<file path="src/rtl/instr_sequencer.sv">
// Instruction sequencer: fetches words from a loadable instruction memory and
// issues the register triple of each add instruction over a valid/ready handshake.
module instr_sequencer #(
  parameter int DEPTH = 16,
  parameter int AW    = $clog2(DEPTH)
) (
  input  logic          clk,
  input  logic          rst_n,
  input  logic          load_en,
  input  logic [AW-1:0] load_addr,
  input  logic [31:0]   load_data,
  input  logic          start,
  output logic [4:0]    srcReg1,
  output logic [4:0]    srcReg2,
  output logic [4:0]    destReg,
  output logic          issue_valid,
  input  logic          issue_ready,
  output logic [AW-1:0] pc,
  output logic          busy,
  output logic          done,
  output logic [7:0]    issue_count,
  output logic [7:0]    skip_count
);

  typedef enum logic [1:0] {
    IDLE  = 2'd0,
    FETCH = 2'd1,
    ISSUE = 2'd2,
    DONE  = 2'd3
  } state_t;

  localparam logic [AW-1:0] LAST_PC   = AW'(DEPTH - 1);
  localparam logic [5:0]    OP_HALT   = 6'h3F;
  localparam logic [5:0]    FUNCT_ADD = 6'h20;

  logic [31:0]   mem [DEPTH];
  state_t        state, state_next;
  logic [31:0]   ir, ir_next;
  logic [AW-1:0] pc_next;
  logic [7:0]    issue_count_next, skip_count_next;
  logic          issue_valid_next;
  logic [4:0]    src1_next, src2_next, dest_next;
  logic [31:0]   fetch_word;
  logic          loadable;

  assign loadable   = (state == IDLE) || (state == DONE);
  assign fetch_word = mem[pc];
  assign busy       = (state == FETCH) || (state == ISSUE);
  assign done       = (state == DONE);

  // Memory has no reset so its contents survive both rst_n and start.
  always_ff @(posedge clk) begin
    if (load_en && loadable)
      mem[load_addr] <= load_data;
  end

  function automatic logic is_add(input logic [31:0] w);
    return (w[31:26] == 6'd0) && (w[5:0] == FUNCT_ADD);
  endfunction

  function automatic logic [7:0] sat_inc(input logic [7:0] c);
    return (c == 8'hFF) ? c : c + 8'd1;
  endfunction

  always_ff @(posedge clk or negedge rst_n) begin
    if (!rst_n) begin
      state       <= IDLE;
      ir          <= '0;
      pc          <= '0;
      issue_count <= '0;
      skip_count  <= '0;
      issue_valid <= 1'b0;
      srcReg1     <= '0;
      srcReg2     <= '0;
      destReg     <= '0;
    end else begin
      state       <= state_next;
      ir          <= ir_next;
      pc          <= pc_next;
      issue_count <= issue_count_next;
      skip_count  <= skip_count_next;
      issue_valid <= issue_valid_next;
      srcReg1     <= src1_next;
      srcReg2     <= src2_next;
      destReg     <= dest_next;
    end
  end

  always_comb begin
    state_next       = state;
    ir_next          = ir;
    pc_next          = pc;
    issue_count_next = issue_count;
    skip_count_next  = skip_count;
    issue_valid_next = issue_valid;
    src1_next        = srcReg1;
    src2_next        = srcReg2;
    dest_next        = destReg;

    unique case (state)
      IDLE, DONE: begin
        if (start) begin
          state_next       = FETCH;
          pc_next          = '0;
          issue_count_next = '0;
          skip_count_next  = '0;
        end
      end

      FETCH: begin
        // Decoding the add here lets issue_valid be a plain register that is
        // already high in the first ISSUE cycle.
        ir_next    = fetch_word;
        state_next = ISSUE;
        if (is_add(fetch_word)) begin
          issue_valid_next = 1'b1;
          src1_next        = fetch_word[25:21];
          src2_next        = fetch_word[20:16];
          dest_next        = fetch_word[15:11];
        end
      end

      ISSUE: begin
        if (issue_valid) begin
          if (issue_ready) begin
            issue_valid_next = 1'b0;
            src1_next        = '0;
            src2_next        = '0;
            dest_next        = '0;
            issue_count_next = sat_inc(issue_count);
            if (pc == LAST_PC) begin
              state_next = DONE;
            end else begin
              pc_next    = pc + AW'(1);
              state_next = FETCH;
            end
          end
        end else if (ir[31:26] == OP_HALT) begin
          state_next = DONE;
        end else begin
          skip_count_next = sat_inc(skip_count);
          if (pc == LAST_PC) begin
            state_next = DONE;
          end else begin
            pc_next    = pc + AW'(1);
            state_next = FETCH;
          end
        end
      end

      default: state_next = IDLE;
    endcase
  end

endmodule

</file>
<file path="config.mk">
export PLATFORM = ihp-sg13g2
export DESIGN_NAME = instr_sequencer
export DESIGN_NICKNAME = d
export VERILOG_FILES = /design/src/rtl/instr_sequencer.sv
export SDC_FILE = /design/constraint.sdc
export NUM_CORES = 1
export LEC_CHECK = 0
export BUFFER_PORTS_ARGS = -buffer_cell sg13g2_buf_4
export CORE_ASPECT_RATIO = 1.5
export CORE_UTILIZATION = 35
export DETAILED_ROUTE_END_ITERATION = 10
export GPL_TIMING_DRIVEN = 0
export PLACE_DENSITY_LB_ADDON = 0.05
export SYNTH_ARGS = -nofsm -noshare
export SYNTH_HDL_FRONTEND = slang
export SYNTH_SLANG_ARGS = --single-unit
</file>
<file path="constraint.sdc">
create_clock -name clk -period 1.6 [get_ports clk]
set_input_delay 0.16 -clock clk [delete_from_list [all_inputs] [get_ports clk]]
set_output_delay 0.16 -clock clk [all_outputs]
set_load 0.005 [all_outputs]
</file>
==> results of run 1 <==
[timing repair]
action                     4_1_cts  5_1_grt
setup endpoints to repair      441      299
resized for setup              327       87
hold buffers                     0        0
setup buffers                   37       49
pin swaps                       11       14
[worst reg2reg max path, stage by stage, from the launching register on]
cell	delay [ns]
dfrbpq_2	0.20
buf_16	0.08
buf_16	0.07
buf_16	0.08
buf_16	0.08
buf_16	0.07
buf_16	0.07
buf_16	0.08
buf_8	0.07
buf_2	0.17
buf_8	0.18
mux4_1	0.28
mux4_1	0.21
and2_2	0.12
mux2_1	0.12
[cell families (layout without fill, tap and decap cells)]
group                     Yosys count  count (layout)  synth area share, %
other                               1             432               0.0181
buffers and inverters             182             504                 5.69
muxes                             550             550                 29.8
AOI/OAI and AO/OA                  70              70                 1.71
xor gates and xnor gates            3               3                0.109
and+or+nand+nor                   194             194                 4.41
DFF                               476             476                 58.2
[sequential cells by signal, summed over array words and instances, names as in the netlist]
name	cells
mem	432
state	2
destReg	5
srcReg1	5
pc	4
issue_valid	1
skip_count	8
srcReg2	5
ir	6
issue_count	8
[report_power, final]
group          switching (uW)  internal (uW)  total [uW]
Combinational            4250           7070       11300
Clock                    3790           7360       11200
Sequential               1720          23100       24800
[metrics by stage]
step	setup WS, ns	TNS [ns]	area, um2	util (%)	hold WS [ns]
finish	-0.401	-5.73	52600	46.3	0.0888
detailed placement	-2.41	-298.42	44700	39.4	0.285
global route	-0.547	-17.71	52600	46.3	0.0303
floorplan	0.00507	0	43200	-	0.257
CTS	-0.458	-7.14	51000	44.9	0.0287
global placement	-0.703	-58.55	43800	38.6	0.274
[layer usage]
layer / GRT usage, % / share of wire (%) / vias up
Metal1: - / - / 6925
Metal2: 24.4 / 59 / 6424
Metal3: 12.9 / 39 / 152
Metal4: 0 / 1.7 / 0
Metal5: 0 / 0 / -
[Yosys cell counts, drive strengths merged]
cell type	n	area share, %
a21oi	21	0.49
a21o	3	0.095
nand3b	4	0.13
or2	3	0.068
nand4	9	0.24
xnor2	1	0.036
a221oi	5	0.18
nand3	17	0.39
dfrbpq	476	58
and2	34	0.77
mux2	452	20
nor3	15	0.39
nor2b	12	0.27
nor4	12	0.35
or3	1	0.032
xor2	2	0.073
nand2	22	0.40
nand2b	19	0.46
mux4	98	9.3
and4	1	0.036
o21ai	37	0.84
nor2	42	0.76
or4	3	0.11
a22oi	4	0.11
tiehi	1	0.018
buf	160	5.4
inv	22	0.30
[cell usage in the layout, fill, tap and decap left out, drive strengths merged, types with 4 or more instances in the layout]
cell / Yosys / routed
a21oi: 21 / 21
a221oi: 5 / 5
a22oi: 4 / 4
and2: 34 / 34
buf: 160 / 481
dfrbpq: 476 / 476
inv: 22 / 23
mux2: 452 / 452
mux4: 98 / 98
nand2: 22 / 22
nand2b: 19 / 19
nand3: 17 / 17
nand3b: 4 / 4
nand4: 9 / 9
nor2: 42 / 42
nor2b: 12 / 12
nor3: 15 / 15
nor4: 12 / 12
o21ai: 37 / 37
tiehi: 1 / 432
[how the worst max path moves through the flow]
stage	start	endpoint	slack, ns	cells after the start
3_3_place_gp	pc[1]$_DFFE_PN0P_	destReg[1]$_DFFE_PN0P_	-0.70	9
5_1_grt	pc[1]$_DFFE_PN0P_	destReg[2]$_DFFE_PN0P_	-0.55	13
6_report	pc[0]$_DFFE_PN0P_	srcReg1[2]$_DFFE_PN0P_	-0.40	14
2_1_floorplan	pc[0]$_DFFE_PN0P_	destReg[0]$_DFFE_PN0P_	0.005	11
4_1_cts	pc[1]$_DFFE_PN0P_	destReg[2]$_DFFE_PN0P_	-0.46	13
3_5_place_dp	pc[0]$_DFFE_PN0P_	srcReg1[2]$_DFFE_PN0P_	-2.41	15
[area by class of cell]
| type | instances | share of cell area (%) |
|---|---|---|
| Tie cell | 432 | 5.96 |
| Clock inverter | 1 | 0.0207 |
| Multi-Input combinational cell | 817 | 27.6 |
| Clock buffer | 81 | 6.99 |
| Inverter | 22 | 0.245 |
| Buffer | 152 | 5.40 |
| Sequential cell | 476 | 44.4 |
| Timing Repair Buffer | 248 | 9.41 |
==> results.py, run 1 <==
metrics = {
    "power_and_ir_drop": {
        "p_per_area_nw_per_um2": 899,
        "peakVddDrop_mv": 12.0,
        "p_leak_uw": 4.29,
        "power.total_uw": 47300,
    },
    "layout": {
        "diodes": 0,
        "syn_to_final_growth_pct": 31.3,
        "seq_area_um2": 23300,
        "fin_nets": 2267,
        "nFillCells": 6208,
        "stdcell_count": 2229,
        "drive_gt1_share_pct": 16.8,
        "multi_input_area_um2": 14500,
    },
    "clock_network": {
        "cts_tree": "built",
        "insertion_delay_ns": 0.32,
        "cts.root.buffer_cell": "buf_16",
        "path_clk_slew_ns": 0.03,
        "ctsLongestPathBuffers": 3,
        "htreeDepth": 4,
        "cts-buffers-inserted": 77,
        "cts_sinks": 476,
    },
    "floorplan": {
        "tap-cell-count": 0,
        "die_y_um": 449,
        "rows": 109,
        "ios": 79,
        "die_area_um2": 140000,
        "die_w_um": 311,
        "core_area_um2": 114000,
        "initial_core_util_pct": 35.3,
    },
    "global_route": {
        "grt_pass1_vias": 14471,
        "antenna_found_initial": 0,
        "grt_start_max_net_pins": 17,
        "grtUsageTotal_pct": 9.02,
        "grt-ovfl-total": 0,
        "grt_pass1_wl_mm": 134,
    },
    "place": {
        "gp_congestion": 0.483,
        "portBuffers": 44,
        "dp.cells": 2069,
        "dp_hpwl_mm": 74.5,
    },
    "sta": {
        "timing.final.ws_setup_ns": -0.401,
        "drv_fanout": 1,
        "period_share_pct": 125,
        "setup_viol": 16,
        "period_minus_slack_ns": 2.00,
        "clock.fmax_mhz": 500,
        "worst_slew_pin_slew_ns": 0.355,
        "maxSlewViolCount": 0,
        "hold_viol": 0,
        "slew_headroom_pct": 85.8,
        "clock_skew_ns": 0.00610,
        "rsz0062_at_grt": "yes",
    },
    "logic_synthesis": {
        "syn_inst": 1476,
        "syn_avg_cell_area_um2": 27.1,
        "ys_ff_latch": 476,
        "synth-seq-area-share_pct": 58.2,
        "synth_cell_type_count": 36,
        "yosysWarningCount": 1,
        "syn-cell-area_um2": 40000,
    },
    "critical_path": {
        "slowest_stage": "mux4_1",
        "r2r_end": "srcReg1[2]$_DFFE_PN0P_",
        "critical_path_class": "register to register",
        "start_kind": "register",
        "cp_data_arrival_time_ns": 2.20,
        "cp_common_cell": "buf_16",
        "cp.buffers_inverters": 10,
        "r2r_setup_slack_ns": -0.40,
        "crit_family": "buffers and inverters",
        "cp_cell_sequence": "buf_16 > buf_16 > buf_16 > buf_16 > buf_16 > buf_16 > buf_16 > buf_8 > buf_2 > buf_8 > mux4_1 > mux4_1 > and2_2 > mux2_1",
        "worst-r2r-cell-count": 14,
        "r2r-start": "pc[0]$_DFFE_PN0P_",
        "cp_max_fo": 8,
        "critPathRequiredTime_ns": 1.80,
        "cp-end-kind": "register",
        "cpPeakStageDelay_ns": 0.28,
    },
    "min_path": {
        "worstHoldStart": "issue_ready",
        "hp-class": "input pin to register",
        "hold-path-endpoint": "issue_valid$_DFFE_PN0P_",
        "holdPathStages": 3,
    },
    "drt": {
        "vias_per_cell": 6.06,
        "metal2_length_mm": 57.0,
        "first_pass_iters": 4,
        "dr_wl_metal3_mm": 38.3,
        "drcViolationCount": 0,
        "routedWlPerCell_um": 43.5,
        "drt_iter0_markers": 588,
        "ant_nets": 0,
        "metal4_length_mm": 1.64,
        "num_vias": 13501,
        "wl_mm": 96.9,
    },
    "status": {
        "status": "finished with violations",
        "violations": "max-fanout violations, negative setup slack",
    },
    "flow_run": {
        "cap_violations": 0,
    },
}
Power figures use the tool's default switching activity.
==> run 2, diff against run 1 <==
--- a/config.mk
+++ b/config.mk
@@ -7,7 +7,7 @@
 export LEC_CHECK = 0
 export BUFFER_PORTS_ARGS = -buffer_cell sg13g2_buf_4
 export CORE_ASPECT_RATIO = 1.5
-export CORE_UTILIZATION = 35
+export CORE_UTILIZATION = 55
 export DETAILED_ROUTE_END_ITERATION = 10
 export GPL_TIMING_DRIVEN = 0
 export PLACE_DENSITY_LB_ADDON = 0.05
==> results.py, run 2 (synthesized netlist as in run 1, its figures left out) <==
metrics = {
    "sta": {
        "hold_slack_ns": 0.116,
        "maxSlewViolCount": 0,
        "slew_headroom_pct": 85.2,
        "hold_viol": 0,
        "rsz0062_at_grt": "yes",
        "period_minus_slack_ns": 1.91,
        "clock.fmax_mhz": 525,
        "setup_viol": 73,
        "timing.final.ws_setup_ns": -0.306,
        "drv_fanout": 1,
        "period_share_pct": 119,
        "clock_skew_ns": 0.00820,
        "worst_slew_pin_slew_ns": 0.371,
    },
    "place": {
        "portBuffers": 44,
        "dp_hpwl_mm": 66.2,
        "gp_congestion": 0.470,
        "dpl_cell_area_um2": 44700,
        "dp.cells": 2068,
    },
    "clock_network": {
        "path_clk_slew_ns": 0.03,
        "insertion_delay_ns": 0.32,
        "cts_sinks": 476,
        "ctsLongestPathBuffers": 3,
        "htreeDepth": 4,
        "cts_tree": "built",
        "cts-buffers-inserted": 77,
        "cts.root.buffer_cell": "buf_16",
    },
    "critical_path": {
        "cp_max_fo": 8,
        "slowest_stage": "dfrbpq_2",
        "critical_path_class": "register to register",
        "cp-end-kind": "register",
        "r2r_setup_slack_ns": -0.31,
        "cp_data_arrival_time_ns": 2.10,
        "cpPeakStageDelay_ns": 0.22,
        "cp_common_cell": "buf_16",
        "worst-r2r-cell-count": 15,
        "start_kind": "register",
        "cp_cell_sequence": "buf_16 > buf_16 > buf_16 > buf_16 > buf_16 > buf_16 > nor2b_1 > a22oi_1 > a22oi_1 > a221oi_1 > nor4_2 > buf_8 > buf_16 > buf_16 > mux2_1",
        "critPathRequiredTime_ns": 1.79,
    },
    "floorplan": {
        "rows": 87,
        "core_area_um2": 72300,
        "die_area_um2": 93300,
        "initial_core_util_pct": 55.4,
        "ios": 79,
        "die_y_um": 365,
        "die_w_um": 255,
        "tap-cell-count": 0,
    },
    "layout": {
        "reg_top3": "mem: 432 flops, issue_count: 8 flops, skip_count: 8 flops",
        "largest_register_ffs": 432,
        "final_area_um2": 51400,
        "syn_to_final_growth_pct": 28.3,
        "diodes": 0,
        "fin_nets": 2224,
        "layout_commonest_cell": "dfrbpq_1",
        "drive_gt1_share_pct": 16.0,
        "final_cell_mix": "474 x dfrbpq_1, 452 x mux2_1, 432 x tiehi",
        "stdcell_count": 2186,
        "top_register": "mem",
    },
    "power_and_ir_drop": {
        "p_seq_share_pct": 53.1,
        "clock_power_share_pct": 23.5,
        "p_comb_share_pct": 23.4,
        "p_int_uw": 37300,
        "p_leak_uw": 1.80,
        "swShare_pct": 20.2,
        "power.total_uw": 46800,
        "p_per_area_nw_per_um2": 910,
        "peakVddDrop_mv": 12.0,
        "p_sw_uw": 9430,
    },
    "drt": {
        "metal2_length_mm": 50.1,
        "wl_mm": 87.1,
        "vias_per_cell": 6.30,
        "num_vias": 13773,
        "routedWlPerCell_um": 39.8,
        "ant_nets": 0,
        "drcViolationCount": 0,
        "first_pass_iters": 5,
        "top_layer": "Metal4",
        "dr_wl_metal3_mm": 33.4,
        "metal4_length_mm": 3.51,
        "drt_iter0_markers": 814,
    },
    "global_route": {
        "grt_pass1_wl_mm": 122,
        "grt_start_max_net_pins": 17,
        "antenna_found_initial": 0,
        "grtUsageTotal_pct": 12.1,
        "grt-ovfl-total": 0,
        "grt_pass1_vias": 14385,
    },
    "status": {
        "violations": "max-fanout violations, negative setup slack",
        "status": "finished with violations",
    },
    "flow_run": {
        "cap_violations": 0,
    },
    "min_path": {
        "holdPathStages": 3,
        "hp-class": "input pin to register",
    },
}
## run 2: final timing paths
check,to,start
worst max-delay path,srcReg2[2]$_DFFE_PN0P_,pc[0]$_DFFE_PN0P_
worst min-delay path,issue_valid$_DFFE_PN0P_,issue_ready
worst max register to register,srcReg2[2]$_DFFE_PN0P_,pc[0]$_DFFE_PN0P_
worst min register to register,ir[28]$_DFFE_PN0P_,ir[28]$_DFFE_PN0P_
max in group asynchronous,ir[29]$_DFFE_PN0P_,rst_n
min in group asynchronous,srcReg2[3]$_DFFE_PN0P_,rst_n
## run 2: final cells by class
| type | count | area, um2 |
|---|---|---|
| Clock buffer | 81 | 3670 |
| Buffer | 157 | 2630 |
| Tie cell | 432 | 3140 |
| Multi-Input combinational cell | 817 | 14500 |
| Inverter | 22 | 125 |
| Clock inverter | 1 | 10.9 |
| Fill cell | 2844 | 20900 |
| Sequential cell | 476 | 23300 |
| Timing Repair Buffer | 200 | 3930 |
## run 2: per-stage QoR
stage,setup TNS [ns],util [%],setup slack [ns]
floorplan,0,-,0.00507
global placement,-28.94,60.6,-0.506
detailed placement,-258.10,61.8,-2.14
CTS,-5.27,69.4,-0.360
global route,-17.28,71.1,-0.409
finish,-5.17,71.1,-0.306
## run 2: layer usage
layer | vias up | GRT usage (%)
Metal5 | - | 0
Metal4 | 0 | 0.533
Metal3 | 326 | 16.7
Metal2 | 6620 | 32.9
Metal1 | 6827 | -
## run 2: worst max-delay path: cells and delay by family, from the launching register on
kind                   cells  cell delay, ns
buffers and inverters      9            0.73
AO/OA/AOI/OAI              3            0.42
flip-flops                 1            0.22
AND/OR/NAND/NOR            2            0.25
multiplexers               1            0.15
## run 2: power by group through the flow
stage / clock network (uW) / registers [uW] / logic (uW)
floorplan: 0 / 24300 / 7450
global placement: 0 / 24800 / 9370
detailed placement: 0 / 24900 / 9820
CTS: 11000 / 24800 / 10800
global route: 11500 / 25200 / 11600
finish: 11000 / 24800 / 10900
## run 2: repair_timing
item | 4_1_cts | 5_1_grt
hold buffers | 0 | 0
setup buffers | 22 | 17
setup endpoints to repair | 440 | 268
pin swaps | 10 | 20
gates cloned | 0 | 0
resized for setup | 264 | 93
==> run 3, diff against run 2 <==
--- a/config.mk
+++ b/config.mk
@@ -5,9 +5,13 @@
 export SDC_FILE = /design/constraint.sdc
 export NUM_CORES = 1
 export LEC_CHECK = 0
+export ABC_AREA = 0
 export BUFFER_PORTS_ARGS = -buffer_cell sg13g2_buf_4
+export CELL_PAD_IN_SITES_DETAIL_PLACEMENT = 1
+export CELL_PAD_IN_SITES_GLOBAL_PLACEMENT = 1
 export CORE_ASPECT_RATIO = 1.5
-export CORE_UTILIZATION = 55
+export CORE_UTILIZATION = 49
+export CTS_BUF_LIST = sg13g2_buf_8
 export DETAILED_ROUTE_END_ITERATION = 10
 export GPL_TIMING_DRIVEN = 0
 export PLACE_DENSITY_LB_ADDON = 0.05
==> results.py, run 3 (synthesized netlist as in run 1, its figures left out) <==
metrics = {
    "status": {
        "status": "finished with violations",
        "violations": "max-fanout violations, negative setup slack",
    },
    "critical_path": {
        "r2r-start": "pc[0]$_DFFE_PN0P_",
        "worst-r2r-cell-count": 14,
        "r2r_end": "srcReg1[2]$_DFFE_PN0P_",
        "cp_max_fo": 7,
        "cp_cell_sequence": "buf_16 > buf_16 > buf_16 > buf_16 > buf_16 > buf_16 > mux4_1 > a22oi_1 > nand4_1 > nor4_2 > buf_8 > buf_16 > buf_1 > mux2_1",
        "critical_path_class": "register to register",
        "slowest_stage": "dfrbpq_2",
        "critPathRequiredTime_ns": 1.84,
        "cpPeakStageDelay_ns": 0.23,
        "cp_common_cell": "buf_16",
        "cp-end-kind": "register",
        "start_kind": "register",
        "r2r_setup_slack_ns": -0.33,
        "cp_data_arrival_time_ns": 2.17,
    },
    "global_route": {
        "grtUsageTotal_pct": 12.0,
        "grt_pass1_wl_mm": 135,
        "antenna_found_initial": 0,
        "use_metal4_pct": 0.902,
        "grt_start_max_net_pins": 17,
        "grt_util_metal2_pct": 33.3,
        "grt_use_metal3_pct": 15.9,
        "busiest_layer": "Metal2",
        "grt_pass1_vias": 15180,
        "grt-ovfl-total": 0,
    },
    "clock_network": {
        "ctsLongestPathBuffers": 3,
        "path_clk_slew_ns": 0.03,
        "htreeDepth": 4,
        "insertion_delay_ns": 0.35,
        "cts.root.buffer_cell": "buf_8",
        "cts_sinks": 476,
        "cts_tree": "built",
        "cts-buffers-inserted": 77,
    },
    "sta": {
        "hold_viol": 0,
        "period_share_pct": 121,
        "maxSlewViolCount": 0,
        "clock.fmax_mhz": 519,
        "setup_viol": 169,
        "hold_slack_ns": 0.0733,
        "rsz0062_at_grt": "yes",
        "worst_slew_pin_slew_ns": 0.380,
        "drv_fanout": 1,
        "clock_skew_ns": 0.0119,
        "period_minus_slack_ns": 1.93,
        "timing.final.ws_setup_ns": -0.328,
        "slew_headroom_pct": 84.8,
    },
    "layout": {
        "largest_register_ffs": 432,
        "final_area_um2": 51000,
        "final_cell_mix": "472 x dfrbpq_1, 452 x mux2_1, 432 x tiehi",
        "drive_gt1_share_pct": 16.6,
        "diodes": 0,
        "reg_top3": "mem: 432 flops, issue_count: 8 flops, skip_count: 8 flops",
        "layout_commonest_cell": "dfrbpq_1",
        "fin_nets": 2261,
        "stdcell_count": 2223,
        "top_register": "mem",
        "syn_to_final_growth_pct": 27.4,
    },
    "place": {
        "place_ws_ns": -2.27,
        "dpl_cell_area_um2": 44700,
        "gp_congestion": 0.467,
        "dp.cells": 2068,
        "dp_hpwl_mm": 70.9,
        "portBuffers": 44,
    },
    "power_and_ir_drop": {
        "peakVddDrop_mv": 8.02,
        "power.total_uw": 43000,
        "p_per_area_nw_per_um2": 844,
        "p_leak_uw": 2.14,
    },
    "drt": {
        "num_vias": 13940,
        "vias_per_cell": 6.27,
        "ant_nets": 0,
        "drcViolationCount": 0,
        "routedWlPerCell_um": 42.8,
        "wl_mm": 95.0,
        "first_pass_iters": 5,
        "drt_iter0_markers": 808,
    },
    "min_path": {
        "holdPathStages": 3,
        "hp-class": "input pin to register",
        "worstHoldStart": "issue_ready",
        "hold-path-endpoint": "issue_valid$_DFFE_PN0P_",
    },
    "floorplan": {
        "die_y_um": 385,
        "core_area_um2": 81000,
        "ios": 79,
        "die_w_um": 268,
        "tap-cell-count": 0,
        "die_area_um2": 103000,
        "initial_core_util_pct": 49.4,
        "rows": 92,
    },
    "flow_run": {
        "cap_violations": 0,
    },
}
## run 3: cell count changes in the layout (fill, tap and decap cells not counted), sizes merged
| cell | delta |
|---|---|
| buf | +37 |
## run 3: metal layers
layer / vias up / part of all wire (%) / wire length (um)
Metal1: 6895 / - / -
Metal2: 6776 / 60 / 56600
Metal3: 269 / 37 / 35100
Metal4: 0 / 3.5 / 3330
Metal5: - / 0 / 0
## run 3: worst max-delay path by stage
| stage | slack [ns] | depth (start not counted) | start | to |
|---|---|---|---|---|
| 2_1_floorplan | 0.005 | 11 | pc[0]$_DFFE_PN0P_ | destReg[0]$_DFFE_PN0P_ |
| 3_3_place_gp | -0.55 | 9 | pc[1]$_DFFE_PN0P_ | destReg[0]$_DFFE_PN0P_ |
| 3_5_place_dp | -2.27 | 15 | pc[0]$_DFFE_PN0P_ | srcReg1[2]$_DFFE_PN0P_ |
| 4_1_cts | -0.38 | 16 | pc[0]$_DFFE_PN0P_ | srcReg2[2]$_DFFE_PN0P_ |
| 5_1_grt | -0.46 | 14 | pc[0]$_DFFE_PN0P_ | destReg[0]$_DFFE_PN0P_ |
| 6_report | -0.33 | 14 | pc[0]$_DFFE_PN0P_ | srcReg1[2]$_DFFE_PN0P_ |
## run 3: what timing repair did
action / 4_1_cts / 5_1_grt
gates resized for setup: 402 / 24
pin swaps: 12 / 16
hold buffers: 0 / 0
setup endpoints to repair: 442 / 383
setup buffers: 65 / 13
## run 3: critical path: cells and delay by family, from the launching register on
kind	cells	cell delay, ns
multiplexers	2	0.37
AO/OA/AOI/OAI	1	0.14
flip-flops	1	0.23
buffers and inverters	9	0.71
AND/OR/NAND/NOR	2	0.35
## run 3: report_power, final
group	total [uW]	internal (uW)	switching (uW)
Clock	6830	3730	3100
Sequential	24800	23100	1770
Combinational	11400	7080	4290
Total	43000	33900	9160
## run 3: cell type report
class / instances / area (um2)
Fill cell: 4316 / 30000
Sequential cell: 476 / 23300
Multi-Input combinational cell: 817 / 14500
Timing Repair Buffer: 236 / 4860
Tie cell: 432 / 3140
Buffer: 158 / 3060
Clock buffer: 81 / 1910
Inverter: 22 / 132
Clock inverter: 1 / 10.9
## run 3: stage by stage
step	setup TNS, ns	utilization [%]
floorplan	0	-
global placement	-27.82	54.1
detailed placement	-261.76	55.2
CTS	-11.64	62.8
global route	-39.88	63.0
finish	-10.44	63.0
